**src/rtl/load_use_scoreboard_pkg.sv**
```systemverilog
// Shared constants and types for the load-use scoreboard: register file shape
// and the issue-latency encodings carried by each tracked write.
package load_use_scoreboard_pkg;

    localparam int REGISTER_COUNT = 32;
    localparam int REG_NUM_W      = 5;
    localparam int MAX_LATENCY    = 3;
    localparam int CW             = $clog2(MAX_LATENCY + 1);

    typedef logic [REG_NUM_W-1:0] reg_num_t;
    typedef logic [CW-1:0]        countdown_t;

    localparam countdown_t LATENCY_EXECUTE       = countdown_t'(0);
    localparam countdown_t LATENCY_MEMORY_ACCESS = countdown_t'(1);
    localparam countdown_t LATENCY_MAX           = countdown_t'(MAX_LATENCY);

endpackage

```
**src/rtl/load_use_scoreboard_entry.sv**
```systemverilog
// Scoreboard entry: one countdown of cycles left until a pending register
// write becomes forwardable. A new set overrides the decrement (youngest writer wins).
module load_use_scoreboard_entry
    import load_use_scoreboard_pkg::*;
(
    input  logic       clock,
    input  logic       reset,
    input  logic       freeze,
    input  logic       set,
    input  countdown_t set_value,
    output countdown_t count
);

    always_ff @(posedge clock or posedge reset) begin
        if (reset) begin
            count <= '0;
        end else if (!freeze) begin
            if (set) begin
                count <= set_value;
            end else if (count != '0) begin
                count <= count - countdown_t'(1);
            end
        end
    end

endmodule

```
**src/rtl/load_use_scoreboard.sv**
```systemverilog
// Decode-side hazard scoreboard: stalls decode while a source register still
// has an in-flight write that has not yet reached a forwarding path.
module load_use_scoreboard
    import load_use_scoreboard_pkg::*;
(
    input  logic        clock,
    input  logic        reset,
    input  logic        freeze,
    input  logic        flush,
    input  logic        issue_valid,
    input  logic        issue_write_enable,
    input  reg_num_t    issue_destination_register_number,
    input  countdown_t  issue_latency,
    input  reg_num_t    register_number_a,
    input  reg_num_t    register_number_b,
    input  logic        register_use_a,
    input  logic        register_use_b,
    output logic        stall,
    output logic        issue_accepted,
    output logic [31:0] stall_count
);

    countdown_t countdown [REGISTER_COUNT];
    logic       pending_a;
    logic       pending_b;
    logic       write_issue;

    // Register 0 is hard-wired zero, so it can never be pending.
    assign countdown[0] = '0;

    assign write_issue = issue_accepted & issue_write_enable;

    for (genvar r = 1; r < REGISTER_COUNT; r++) begin : g_entry
        load_use_scoreboard_entry u_entry (
            .clock     (clock),
            .reset     (reset),
            .freeze    (freeze),
            .set       (write_issue && (issue_destination_register_number == reg_num_t'(r))),
            .set_value (issue_latency),
            .count     (countdown[r])
        );
    end

    // No same-cycle bypass: only writes already registered can stall decode.
    assign pending_a = register_use_a && (countdown[register_number_a] != '0);
    assign pending_b = register_use_b && (countdown[register_number_b] != '0);

    assign stall          = ~flush & issue_valid & (pending_a | pending_b);
    assign issue_accepted = issue_valid & ~stall & ~freeze & ~flush;

    always_ff @(posedge clock or posedge reset) begin
        if (reset) begin
            stall_count <= '0;
        end else if (stall && !freeze && (stall_count != 32'hFFFF_FFFF)) begin
            stall_count <= stall_count + 32'd1;
        end
    end

endmodule

```
**config.mk**
```make
export PLATFORM = ihp-sg13g2
export DESIGN_NAME = load_use_scoreboard
export DESIGN_NICKNAME = d
export VERILOG_FILES = /design/src/rtl/load_use_scoreboard_pkg.sv /design/src/rtl/load_use_scoreboard_entry.sv /design/src/rtl/load_use_scoreboard.sv
export SDC_FILE = /design/constraint.sdc
export NUM_CORES = 1
export LEC_CHECK = 0
export BUFFER_PORTS_ARGS = -buffer_cell sg13g2_buf_2
export CAP_MARGIN = 5
export CORE_MARGIN = 35
export CORE_UTILIZATION = 40
export CTS_CLUSTER_SIZE = 8
export DETAILED_ROUTE_END_ITERATION = 12
export PLACE_DENSITY_LB_ADDON = 0.25
export SLEW_MARGIN = 20
export SYNTH_ARGS = -nofsm -noshare
export SYNTH_HDL_FRONTEND = slang
export SYNTH_SLANG_ARGS = --single-unit
```
**constraint.sdc**
```tcl
create_clock -name clock -period 3.44 [get_ports clock]
set_clock_uncertainty 0.1 [all_clocks]
set_input_delay 0.688 -clock clock [delete_from_list [all_inputs] [get_ports clock]]
set_output_delay 0.688 -clock clock [all_outputs]
set_load 0.02 [all_outputs]
```
* After elaboration in Yosys (flattened, before gate mapping)
Cells that the tools add are included. W data, S select, Z words.
Cells by class: $add $sub $neg 32, multipliers 0, div/mod/pow operators 0, magnitude comparators 2, eq/ne operators 32, shifts and indexed selects 0, mux-type cells 68, bitwise gates (word level) 12, reductions and logical operators 131
Operators with widths (count):
- $mux W2 | 66
- $reduce_bool A2 Y1 | 64
- $eq A5 B5 Y1 const B | 16
- $reduce_and A2 Y1 | 31
- $sub A2 B1 Y2 const B | 31
- $eq A5 B4 Y1 const B | 8
- $logic_and A1 B1 Y1 | 35
- $add A32 B1 Y32 const B | 1
- $ne A32 B32 Y1 const B | 1
- $bmux W2 S5 | 2
- $eq A5 B3 Y1 const B | 4
- $ge A6 B6 Y1 const B | 2
- $not A5 Y6 | 2
- $eq A5 B2 Y1 const B | 2
- $and A1 B1 Y1 | 6
- $eq A5 B1 Y1 const B | 1
- $not A1 Y1 | 3
- $logic_not A1 Y1 | 1
- $or A1 B1 Y1 | 1
Storage, ports and cells: bits in registers 94, latch bits 0, RAM bits 0, ROM bits 0, input bits 25, word-level logic and storage cells 309, memories kept 0

* Logic depth before layout (Yosys ltp)
Gate-level depths: netlist (run 1).
word-level depth 16, gate-level depth with buffers 13, mapped depth without buffers 8

* Cells and area by module
Synthesis (run 1) repeated with hierarchy kept, for this count alone.
Unflattened totals: cell total of the unflattened synthesis 699, area, all modules 10344.4 um^2
By module, submodules not included:
- load_use_scoreboard_entry | instances 31, cells each 12, area an instance 181.4 um^2, seq. area each 98.0 um^2
- load_use_scoreboard | instances 1, cells each 327, area an instance 4720.9 um^2, seq. area each 1567.6 um^2

* Worst setup path before layout (run 1)
Ideal clock, no wire load.
kind input-to-output, start point in register_number_a[2], end point out issue_accepted, arrival time 1955 ps, data required time 2652 ps, slack 697 ps, stages on the path 11, path buffers 4, path through buf_4 inv_2 mux4_1 nand2b_1 a221oi_1 buf_1 and2_1 o21ai_1 buf_4 buf_2 nor3_1
Between the ends: cells in the longest elaborated chain, start to end 12
RTL lines:
- start: declaration | line load_use_scoreboard.sv:14 | input reg_num_t register_number_a,
- $not A5 Y6 (implied by the code) | line load_use_scoreboard.sv:45 | assign pending_a = register_use_a && (countdown[register_number_a] != '0);
- $bmux W2 S5 | line load_use_scoreboard.sv:45
- $mux W2 (implied by the code) (2 in series) | line load_use_scoreboard.sv:45
- $reduce_bool A2 Y1 | line load_use_scoreboard.sv:45
- $logic_and A1 B1 Y1 | line load_use_scoreboard.sv:45
- $or A1 B1 Y1 | line load_use_scoreboard.sv:48 | assign stall = ~flush & issue_valid & (pending_a | pending_b);
- $and A1 B1 Y1 | line load_use_scoreboard.sv:48
- $not A1 Y1 | line load_use_scoreboard.sv:49 | assign issue_accepted = issue_valid & ~stall & ~freeze & ~flush;
- $and A1 B1 Y1 (3 in series) | line load_use_scoreboard.sv:49
- end: declaration | line load_use_scoreboard.sv:19 | output logic issue_accepted,
Every way passes these cells. The select of a mux whose other input is x is not followed.

* Worst setup path in the final report (run 1)
start point in register_number_b[2], end point out stall
Between the ends: cells in the longest elaborated chain, start to end 8
RTL lines:
- start: declaration | line load_use_scoreboard.sv:15 | input reg_num_t register_number_b,
- $not A5 Y6 (implied by the code) | line load_use_scoreboard.sv:46 | assign pending_b = register_use_b && (countdown[register_number_b] != '0);
- $bmux W2 S5 | line load_use_scoreboard.sv:46
- $mux W2 (implied by the code) (2 in series) | line load_use_scoreboard.sv:46
- $reduce_bool A2 Y1 | line load_use_scoreboard.sv:46
- $logic_and A1 B1 Y1 | line load_use_scoreboard.sv:46
- $or A1 B1 Y1 | line load_use_scoreboard.sv:48
- $and A1 B1 Y1 | line load_use_scoreboard.sv:48
- end: declaration | line load_use_scoreboard.sv:18 | output logic stall,
Every way passes these cells. The select of a mux whose other input is x is not followed.

==> summary.md, run 1 <==
| Metric | Value |
|---|---|
| Max-fanout violation count | 1 |
| # setup viols final | 0 |
| Rows | between 40 and 50 |
| Maxcap violations | 0 |
| Global route overflow | 0 |
| Crit. End Element | output pin |
| Initial antenna violation count | 0 |
| Fin cells | approximately 760 |
| Worst min-delay path category | register to register |
| Setup ws final | around 460 ps |
| Status | complete, but fails checks |
| Max layer used | Metal4 |
| Root Driver | buf_8 |
| Detailed Route WL | roughly 23000 um |
| Die X | approximately 240 um |
| Wire per inst | between 30 and 40 um |
| Avg Cell Area, Syn | 16.6 sq um |
| Slew @ Worst Pin | 373 ps |
| Hold_sp | stall_count[13]$_DFFE_PP0P_ |
| Detailed Place HPWL | roughly 18000 um |
| Synth top area share | between 40% and 50% |
| Failing checks | max-fanout violations |
| Placed cells | between 700 and 800 |
| Reg clk slew, reported paths | approximately 30 ps |
| Arr. time, crit path | 2190 ps |
| First-pass GRT wire length | approximately 35000 um |
| Yosys cell types | 35 |
| Cells after Synth | 668 |
| CTS buffer count | 17 |
| Port Buf Inserts | 58 |
| Drt via density | about 6.6 |
| Layout cell share with drive strength beyond 1 | between 10 and 15% |
| # fillers | roughly 1600 |
| Final hold slack | ~190 ps |
| Ports | between 50 and 60 |
| Seq. cell area | 4600 sq um |
| Post-Route Utilization | 45.7% |
| Power, Total | 2.71 mW |
| Reg2reg setup slack | about 1100 ps |
| Pwr per Cell Area | approximately 220 nW/um^2 |
| Minimum clock period | slightly below 3000 ps |
| Wire length on Metal2 | between 10000 and 15000 um |
| P_leak | slightly below 1000 nW |
| WL Metal4 | a little under 300 um |
| Synth area leaders | dfrbpq_1 41%, mux2_1 8.7%, a21o_1 5.3%, and4_1 4.7%, xnor2_1 3.8% |
| Post-route ant nets | 0 |
| Area Overhead vs Synth | 11.1% |
| Detailed-route via count | approximately 5000 |
| Post-route clock period utilization | approximately 87% |
| Top_reg_cell synth | dfrbpq_1 |
| Cells on Worst Hold Path | 1 |
| Sequential area share after synthesis | 41.5% |
| Ys Warns | 1 |
| Post-cts resize count | 0 |
| Post-Place Setup Slack | ~450 ps |
| Die area | 56000 sq um |
| Wire length on Metal3 | 10600 um |
| Reg2Reg Capture Point | stall_count[7]$_DFFE_PP0P_ |
| Syn Std Cell Area | ~11000 sq um |
| Initial Util | ~41% |
| Worst Path Max Fanout | 8 |
| Hold Vio Cnt, Final | 0 |
| Core area | between 20000 and 30000 sq um |
| Overall Global Routing Usage | under 10% |
| DRT iter0 DRCs | ~240 |
| #FFs+latches synth | 94 |
| Nets | 786 |
| Vias in the first global route | 5192 |
| Post-CTS setup buffer count | 0 |
| Hold worst-path end | stall_count[13]$_DFFE_PP0P_ |
| Remaining DRCs | 0 |
| Fmax | 0.335 GHz |
| H-Tree Depth | 4 |
| Setup TNS | 0 ps |
| Reg2reg start | g_entry[24].u_entry.count[0]$_DFFE_PP0P_ |
| Worst-case clock buffer depth | 2 |
| CTS tree | done |
| WS Path Type | primary input to output pin |
| Final slew viol count | 0 |
| Die Y | about 240 um |
| Multi-input gate area | between 5000 and 6000 sq um |
| # hold bufs at CTS | 0 |
| Initial DRT Pass Iterations | 4 |
| Critical Path Source | register_number_b[2] |
| Post-route cell area | 12300 sq um |
| Count leader, synth | dfrbpq_1 |
| Dominant cell type by area after synthesis | dfrbpq_1 |
| Synth top cells by count | 94 x dfrbpq_1, 53 x mux2_1, 46 x a21o_1, 42 x o21ai_1 |
| GPL Wtd Cong | between 0.5 and 0.6 |
| Ant diodes | 0 |
| Max_slew headroom | between 80% and 90% |
| Largest net degree at the start of global routing | 17 |
| Post-DP Area | between 10000 and 15000 sq um |
| Sink Count | 94 |
| Setup crit start kind | primary input |
| RSZ-0062 raised after global routing | false |
| Worst endpoint required time | around 2700 ps |
| Tap cells | 0 |
| Worst-Skew Late Latency | about 300 ps |
| R2R cell count | 11 |
| Worst VDD drop | roughly 8200 uV |
| Net count after synthesis | about 690 |
==> final cells by class <==
class / count / area share, %
repair buffers: 128 / 8.39
flip-flops and latches: 94 / 37.4
inverters: 37 / 1.66
multi-input cells: 483 / 46.4
clock inverters: 2 / 0.0883
clock buffers: 17 / 6.08
==> worst max path at each step <==
stage / end
6_report: stall
5_1_grt: stall
4_1_cts: stall
3_5_place_dp: stall_count[7]$_DFFE_PP0P_
3_3_place_gp: stall
2_1_floorplan: issue_accepted
==> sequential cells by signal, indices dropped and copies added, names as in the netlist <==
signal,cells
g_entry.u_entry.count,62
stall_count,32
==> metal layers <==
metal / up-vias / GRT usage (%)
Metal5: - / 0
Metal4: 0 / 0.00780
Metal3: 72 / 9.10
Metal2: 2303 / 13.1
Metal1: 2641 / -
==> worst max-delay path, stage by stage <==
cell and delay (ps):
buf_2 100, buf_1 200, mux2_1 160, a22oi_1 70
nand4_1 60, nand4_1 240, o21ai_1 380, nor2b_1 170
buf_2 120
==> cells by family after synthesis <==
group           count (synthesis)  share of synthesized area [%]
buf+inv                        91                           6.93
xor+xnor                       30                           3.92
compound gates                108                           10.5
mux                            62                           11.8
simple gates                  283                           25.4
flops                          94                           41.5
==> cells in the final DEF (no fill, tap or decap), types with 22 or more instances in the layout <==
master     n
and4_1    36
buf_1     70
and2_1    30
or2_1     23
dfrbpq_1  94
o21ai_1   42
nand4_1   22
nand2b_1  28
mux2_1    53
buf_2     58
nor3_1    37
inv_1     37
a21o_1    46
nor2_1    22
xnor2_1   29
nand3_1   37
==> power breakdown <==
group | total, mW | internal (mW) | switching [mW]
clock network | 1.04 | 0.698 | 0.339
registers | 1.51 | 1.50 | 0.0129
logic | 0.158 | 0.0569 | 0.101
total | 2.71 | 2.26 | 0.453
Power figures use the tool's default switching activity.
==> inputs of run 2 (changes only) <==
--- a/config.mk
+++ b/config.mk
@@ -6,10 +6,10 @@
 export NUM_CORES = 1
 export LEC_CHECK = 0
 export BUFFER_PORTS_ARGS = -buffer_cell sg13g2_buf_2
-export CAP_MARGIN = 5
+export CAP_MARGIN = 20
+export CORE_ASPECT_RATIO = 0.9
 export CORE_MARGIN = 35
 export CORE_UTILIZATION = 40
-export CTS_CLUSTER_SIZE = 8
 export DETAILED_ROUTE_END_ITERATION = 12
 export PLACE_DENSITY_LB_ADDON = 0.25
 export SLEW_MARGIN = 20
==> summary.md, run 2 (synthesized netlist as in run 1, its figures left out) <==
| Metric | Value |
|---|---|
| Area Overhead vs Synth | 11.2% |
| Detailed Route WL | between 20000 and 25000 um |
| Final slew viol count | 0 |
| Minimum clock period | between 2000 and 3000 ps |
| Top Registers | g_entry.u_entry.count x62, stall_count x32 |
| Commonest non-fill, non-tap cell in the layout | dfrbpq_1 |
| Setup ws final | a little under 600 ps |
| # setup viols final | 0 |
| Fin cells | between 700 and 800 |
| Placed cells | around 740 |
| Slew @ Worst Pin | between 300 and 400 ps |
| H-Tree Depth | 4 |
| Initial DRT Pass Iterations | 4 |
| First-pass GRT wire length | approximately 36000 um |
| Post-cts resize count | 0 |
| Layout cell share with drive strength beyond 1 | 11.7% |
| Worst path slowest cell | a221oi_1 |
| P_leak | 994 nW |
| Fmax | approximately 0.35 GHz |
| Drt via density | 6.68 |
| Arr. time, crit path | slightly above 2000 ps |
| Largest stage delay on the critical path | approximately 230 ps |
| Core area | about 27000 sq um |
| Status | complete, but fails checks |
| Vias in the first global route | around 5200 |
| Reg with most FFs | g_entry.u_entry.count |
| Most frequent CP cell | buf_2 |
| CTS buffer count | 17 |
| Worst endpoint required time | approximately 2700 ps |
| Post-Route Utilization | around 45% |
| RSZ-0062 raised after global routing | false |
| CP Cell Sequence | buf_2 -> buf_1 -> mux4_1 -> nand2b_1 -> a221oi_1 -> and2_1 -> o21ai_1 -> nor3_1 -> buf_2 |
| Global route overflow | 0 |
| Worst min-delay path category | register to register |
| Detailed-route via count | between 5000 and 6000 |
| Ports | 59 |
| Tap cells | 0 |
| GPL Wtd Cong | between 0.4 and 0.5 |
| WS Path Type | primary input to output pin |
| Post-CTS setup buffer count | 0 |
| Worst Path Max Fanout | 6 |
| Wire length on Metal2 | around 13000 um |
| Crit. End Element | output pin |
| Failing checks | max-fanout violations |
| Detailed Place HPWL | 18500 um |
| Post-route cell area | 12300 sq um |
| Ant diodes | 0 |
| DRT iter0 DRCs | approximately 230 |
| Post-DP Area | 11600 sq um |
| Max_slew headroom | 87.3% |
| Switching share of total power | between 10% and 20% |
| Setup TNS | 0 ps |
| Nets | roughly 790 |
| Maxcap violations | 0 |
| Logic gate share of total power | a little under 6% |
| Initial antenna violation count | 0 |
| Setup crit start kind | primary input |
| Worst VDD drop | ~3600 uV |
| Sw Pwr | between 0.4 and 0.5 mW |
| Seq. cell area | 4600 sq um |
| Most frequent cells in the layout | 94 x dfrbpq_1, 71 x buf_1, 59 x buf_2 |
| Remaining DRCs | 0 |
| # hold bufs at CTS | 0 |
| Post-route clock period utilization | between 80 and 90% |
| Pwr per Cell Area | around 220 nW/um^2 |
| Initial Util | between 40% and 50% |
| Multi-input gate area | around 5700 sq um |
| Worst-Skew Late Latency | ~310 ps |
| Wire length on Metal3 | 10000 um |
| Rows | between 40 and 50 |
| Reg clk slew, reported paths | approximately 30 ps |
| CTS tree | done |
| Wire per inst | 30.3 um |
| Port Buf Inserts | 58 |
| Sink Count | 94 |
| Hold Vio Cnt, Final | 0 |
| Overall Global Routing Usage | 5.46% |
| # fillers | between 1500 and 2000 |
| Die X | between 200 and 250 um |
| Max-fanout violation count | 1 |
| Die Y | between 200 and 250 um |
| Worst-case clock buffer depth | 2 |
| Die area | around 56000 sq um |
| Pint | approximately 2.3 mW |
| Largest net degree at the start of global routing | 17 |
| Max reg flops | a little over 60 |
| Post-Place Setup Slack | roughly 460 ps |
| WL Metal4 | 459 um |
| Clk pwr share | around two fifths |
| Root Driver | buf_8 |
| Post-route ant nets | 0 |
| Flop pwr share | 55.8% |
run 2: changes by cell type in the layout (fill, tap and decap cells not counted):
| cell | previous run | this run |
|---|---|---|
| buf_2 | 58 | 59 |
| buf_1 | 70 | 71 |
run 2: metal layers:
metal   global-route usage, %  share of wire [%]
Metal2                   14.0                 55
Metal3                   8.45                 43
Metal4                      0                2.0
Metal5                      0                  0
run 2: critical path: cells and delay by family:
family                 cells  cell delay, ps
buffers and inverters      3             420
AND/OR/NAND/NOR            3             400
AO/OA/AOI/OAI              2             350
multiplexers               1             210
run 2: layout make-up:
| cell class | count | share of cell area, % |
|---|---|---|
| Timing Repair Buffer | 130 | 8.51 |
| Inverter | 37 | 1.66 |
| Clock buffer | 17 | 6.07 |
| Clock inverter | 2 | 0.0882 |
| Sequential cell | 94 | 37.3 |
| Multi-Input combinational cell | 483 | 46.4 |
run 2: final timing paths:
kind | from | endpoint | cells after the start | slack [ps]
max in group asynchronous | reset | g_entry[27].u_entry.count[1]$_DFFE_PP0P_ | 5 | 1890
min in group asynchronous | reset | stall_count[31]$_DFFE_PP0P_ | 2 | 600
setup / recovery | register_number_a[0] | issue_accepted | 9 | 590
setup reg to reg | g_entry[22].u_entry.count[0]$_DFFE_PP0P_ | stall_count[3]$_DFFE_PP0P_ | 12 | 1150
hold / removal | stall_count[13]$_DFFE_PP0P_ | stall_count[13]$_DFFE_PP0P_ | 1 | 190
hold reg to reg | stall_count[13]$_DFFE_PP0P_ | stall_count[13]$_DFFE_PP0P_ | 1 | 190
run 2: power groups by stage:
stage	Combinational, mW	Clock, mW	Sequential [mW]
global placement	0.154	0	1.53
finish	0.158	1.04	1.51
detailed placement	0.158	0	1.53
CTS	0.158	1.05	1.51
floorplan	0.100	0	1.54
global route	0.172	1.09	1.51
run 2: stage by stage:
step           power [mW]  hold slack, ps
6_report             2.71             192
2_1_floorplan        1.64             188
3_3_place_gp         1.68             182
3_5_place_dp         1.68             187
4_1_cts              2.73             196
5_1_grt              2.78             215
==> inputs of run 3 (changes only) <==
==> constraint.sdc (replaced) <==
create_clock -name clock -period 2.4 [get_ports clock]
set_clock_uncertainty 0.1 [all_clocks]
set_input_delay 0.48 -clock clock [delete_from_list [all_inputs] [get_ports clock]]
set_output_delay 0.48 -clock clock [all_outputs]
set_load 0.02 [all_outputs]
==> summary.md, run 3 (synthesized netlist as in run 1, its figures left out) <==
| Metric | Value |
|---|---|
| Drt via density | 6.59 |
| Fmax | 0.429 GHz |
| Sw Pwr | between 0.6 and 0.7 mW |
| H-Tree Depth | 4 |
| Max_slew headroom | 87.2% |
| Die X | around 250 um |
| Nets | between 800 and 900 |
| Wire per inst | 29.7 um |
| Worst-case clock buffer depth | 2 |
| Post-Route Utilization | around 47% |
| Worst-Skew Late Latency | around 300 ps |
| Fin cells | between 700 and 800 |
| Port Buf Inserts | just under 60 |
| Remaining DRCs | 0 |
| Failing checks | max-fanout violations |
| Post-route cell area | 12600 sq um |
| Pwr per Cell Area | 307 nW/um^2 |
| Commonest non-fill, non-tap cell in the layout | buf_1 |
| Post-Place Setup Slack | -96.1 ps |
| Pint | about 3.2 mW |
| Largest stage delay on the critical path | about 170 ps |
| Max layer used | Metal4 |
| Overall Global Routing Usage | roughly 5.6% |
| Sink Count | 94 |
| Crit. End Element | output pin |
| Reg clk slew, reported paths | roughly 30 ps |
| WS Path Type | primary input to output pin |
| Slew @ Worst Pin | 321 ps |
| Worst Path Max Fanout | 6 |
| Worst min-delay path category | register to register |
| Status | complete, but fails checks |
| Most frequent CP cell | buf_2 |
| Post-route clock period utilization | a little over nine tenths |
| Setup TNS | 0 ps |
| Detailed Place HPWL | roughly 18000 um |
| # hold bufs at CTS | 0 |
| Switching share of total power | between 10% and 20% |
| Hold Vio Cnt, Final | 0 |
| Detailed-route via count | between 5000 and 6000 |
| Logic gate share of total power | 6.0% |
| GPL Wtd Cong | about 0.5 |
| CP Buf/Inv Count | 4 |
| Power, Total | 3.89 mW |
| Max reg flops | 62 |
| # fillers | between 1500 and 2000 |
| Worst path slowest cell | mux4_1 |
| Max-fanout violation count | 1 |
| First-pass GRT wire length | about 37000 um |
| Clk pwr share | a little under two fifths |
| Largest net degree at the start of global routing | 17 |
| Setup ws final | about 70 ps |
| Reg with most FFs | g_entry.u_entry.count |
| Root Driver | buf_8 |
| Worst endpoint required time | ~1800 ps |
| DRT iter0 DRCs | 244 |
| Placed cells | about 750 |
| Wire length on Metal2 | around 12000 um |
| Die area | around 56000 sq um |
| Final hold slack | a little under 200 ps |
| Initial DRT Pass Iterations | 4 |
| RSZ-0062 raised after global routing | true |
| # setup viols final | 0 |
| WL Metal4 | slightly above 700 um |
| Initial antenna violation count | 0 |
| Vias in the first global route | 5408 |
| Post-DP Area | 11700 sq um |
| Top Registers | g_entry.u_entry.count x62, stall_count x32 |
| Core area | 27200 sq um |
| Rows | 41 |
| Worst VDD drop | ~8000 uV |
| Wire length on Metal3 | 10400 um |
| Multi-input gate area | 5720 sq um |
| Maxcap violations | 0 |
| Ant diodes | 0 |
| Detailed Route WL | roughly 24000 um |
| Final slew viol count | 0 |
| Die Y | roughly 230 um |
| CTS tree | done |
| Global route overflow | 0 |
| Family with the most delay on the worst path | buffers and inverters |
| CP Cell Sequence | buf_2 -> buf_2 -> mux4_1 -> nand2b_1 -> a221oi_1 -> buf_2 -> and2_1 -> o21ai_1 -> nor3_1 -> buf_2 |
| Layout cell share with drive strength beyond 1 | between 10% and 20% |
| Minimum clock period | between 2000 and 2500 ps |
| P_leak | 977 nW |
| Seq. cell area | between 4000 and 5000 sq um |
| Tap cells | 0 |
| Initial Util | about two fifths |
| Flop pwr share | 55.8% |
| Post-route ant nets | 0 |
| Area Overhead vs Synth | 14.0% |
| Arr. time, crit path | ~1800 ps |
| Most frequent cells in the layout | 93 x buf_1, 85 x dfrbpq_1, 65 x buf_2 |
| Setup crit start kind | primary input |
| CTS buffer count | 17 |
| Ports | between 50 and 60 |
run 3: cell count changes in the layout (fill, tap and decap cells not counted):
cell / delta
buf_1: +22
dfrbpq_1: -9
dfrbpq_2: +9
buf_2: +6
buf_4: +3
buf_8: +1
inv_1: -1
inv_4: +1
run 3: worst paths after layout:
check | from | to | slack [ps] | cells after the start
min | stall_count[20]$_DFFE_PP0P_ | stall_count[20]$_DFFE_PP0P_ | 190 | 1
max reg2reg | g_entry[19].u_entry.count[1]$_DFFE_PP0P_ | g_entry[20].u_entry.count[0]$_DFFE_PP0P_ | 140 | 16
max in group asynchronous | reset | stall_count[11]$_DFFE_PP0P_ | 1280 | 5
min in group asynchronous | reset | stall_count[7]$_DFFE_PP0P_ | 510 | 3
max | register_number_a[0] | issue_accepted | 70 | 10
min reg2reg | stall_count[20]$_DFFE_PP0P_ | stall_count[20]$_DFFE_PP0P_ | 190 | 1
run 3: routing by layer:
layer   up-vias  track usage (%)
Metal5        -                0
Metal4        0           0.0694
Metal3      115             8.96
Metal2     2414             13.8
Metal1     2707                -
run 3: power by group through the flow:
stage	Clock, mW	Sequential, mW	Combinational, mW
final	1.48	2.17	0.235
after global routing	1.57	2.17	0.259
after CTS	1.51	2.17	0.234
after detailed placement	0	2.19	0.231
after global placement	0	2.19	0.226
after floorplan	0	2.20	0.144
run 3: cell type report:
type	count	area share (%)
Sequential cell	94	36.5
Multi-Input combinational cell	483	45.3
Timing Repair Buffer	162	10.5
Clock inverter	2	0.0861
Clock buffer	17	5.92
Inverter	37	1.66
run 3: what timing repair did:
item / 4_1_cts / 5_1_grt
endpoints found under the hold margin: 0 / 0
cloned: 0 / 0
setup buffers: 9 / 13
endpoints found under the setup margin: 1 / 38
pin swaps: 8 / 11
gates resized for setup: 4 / 13
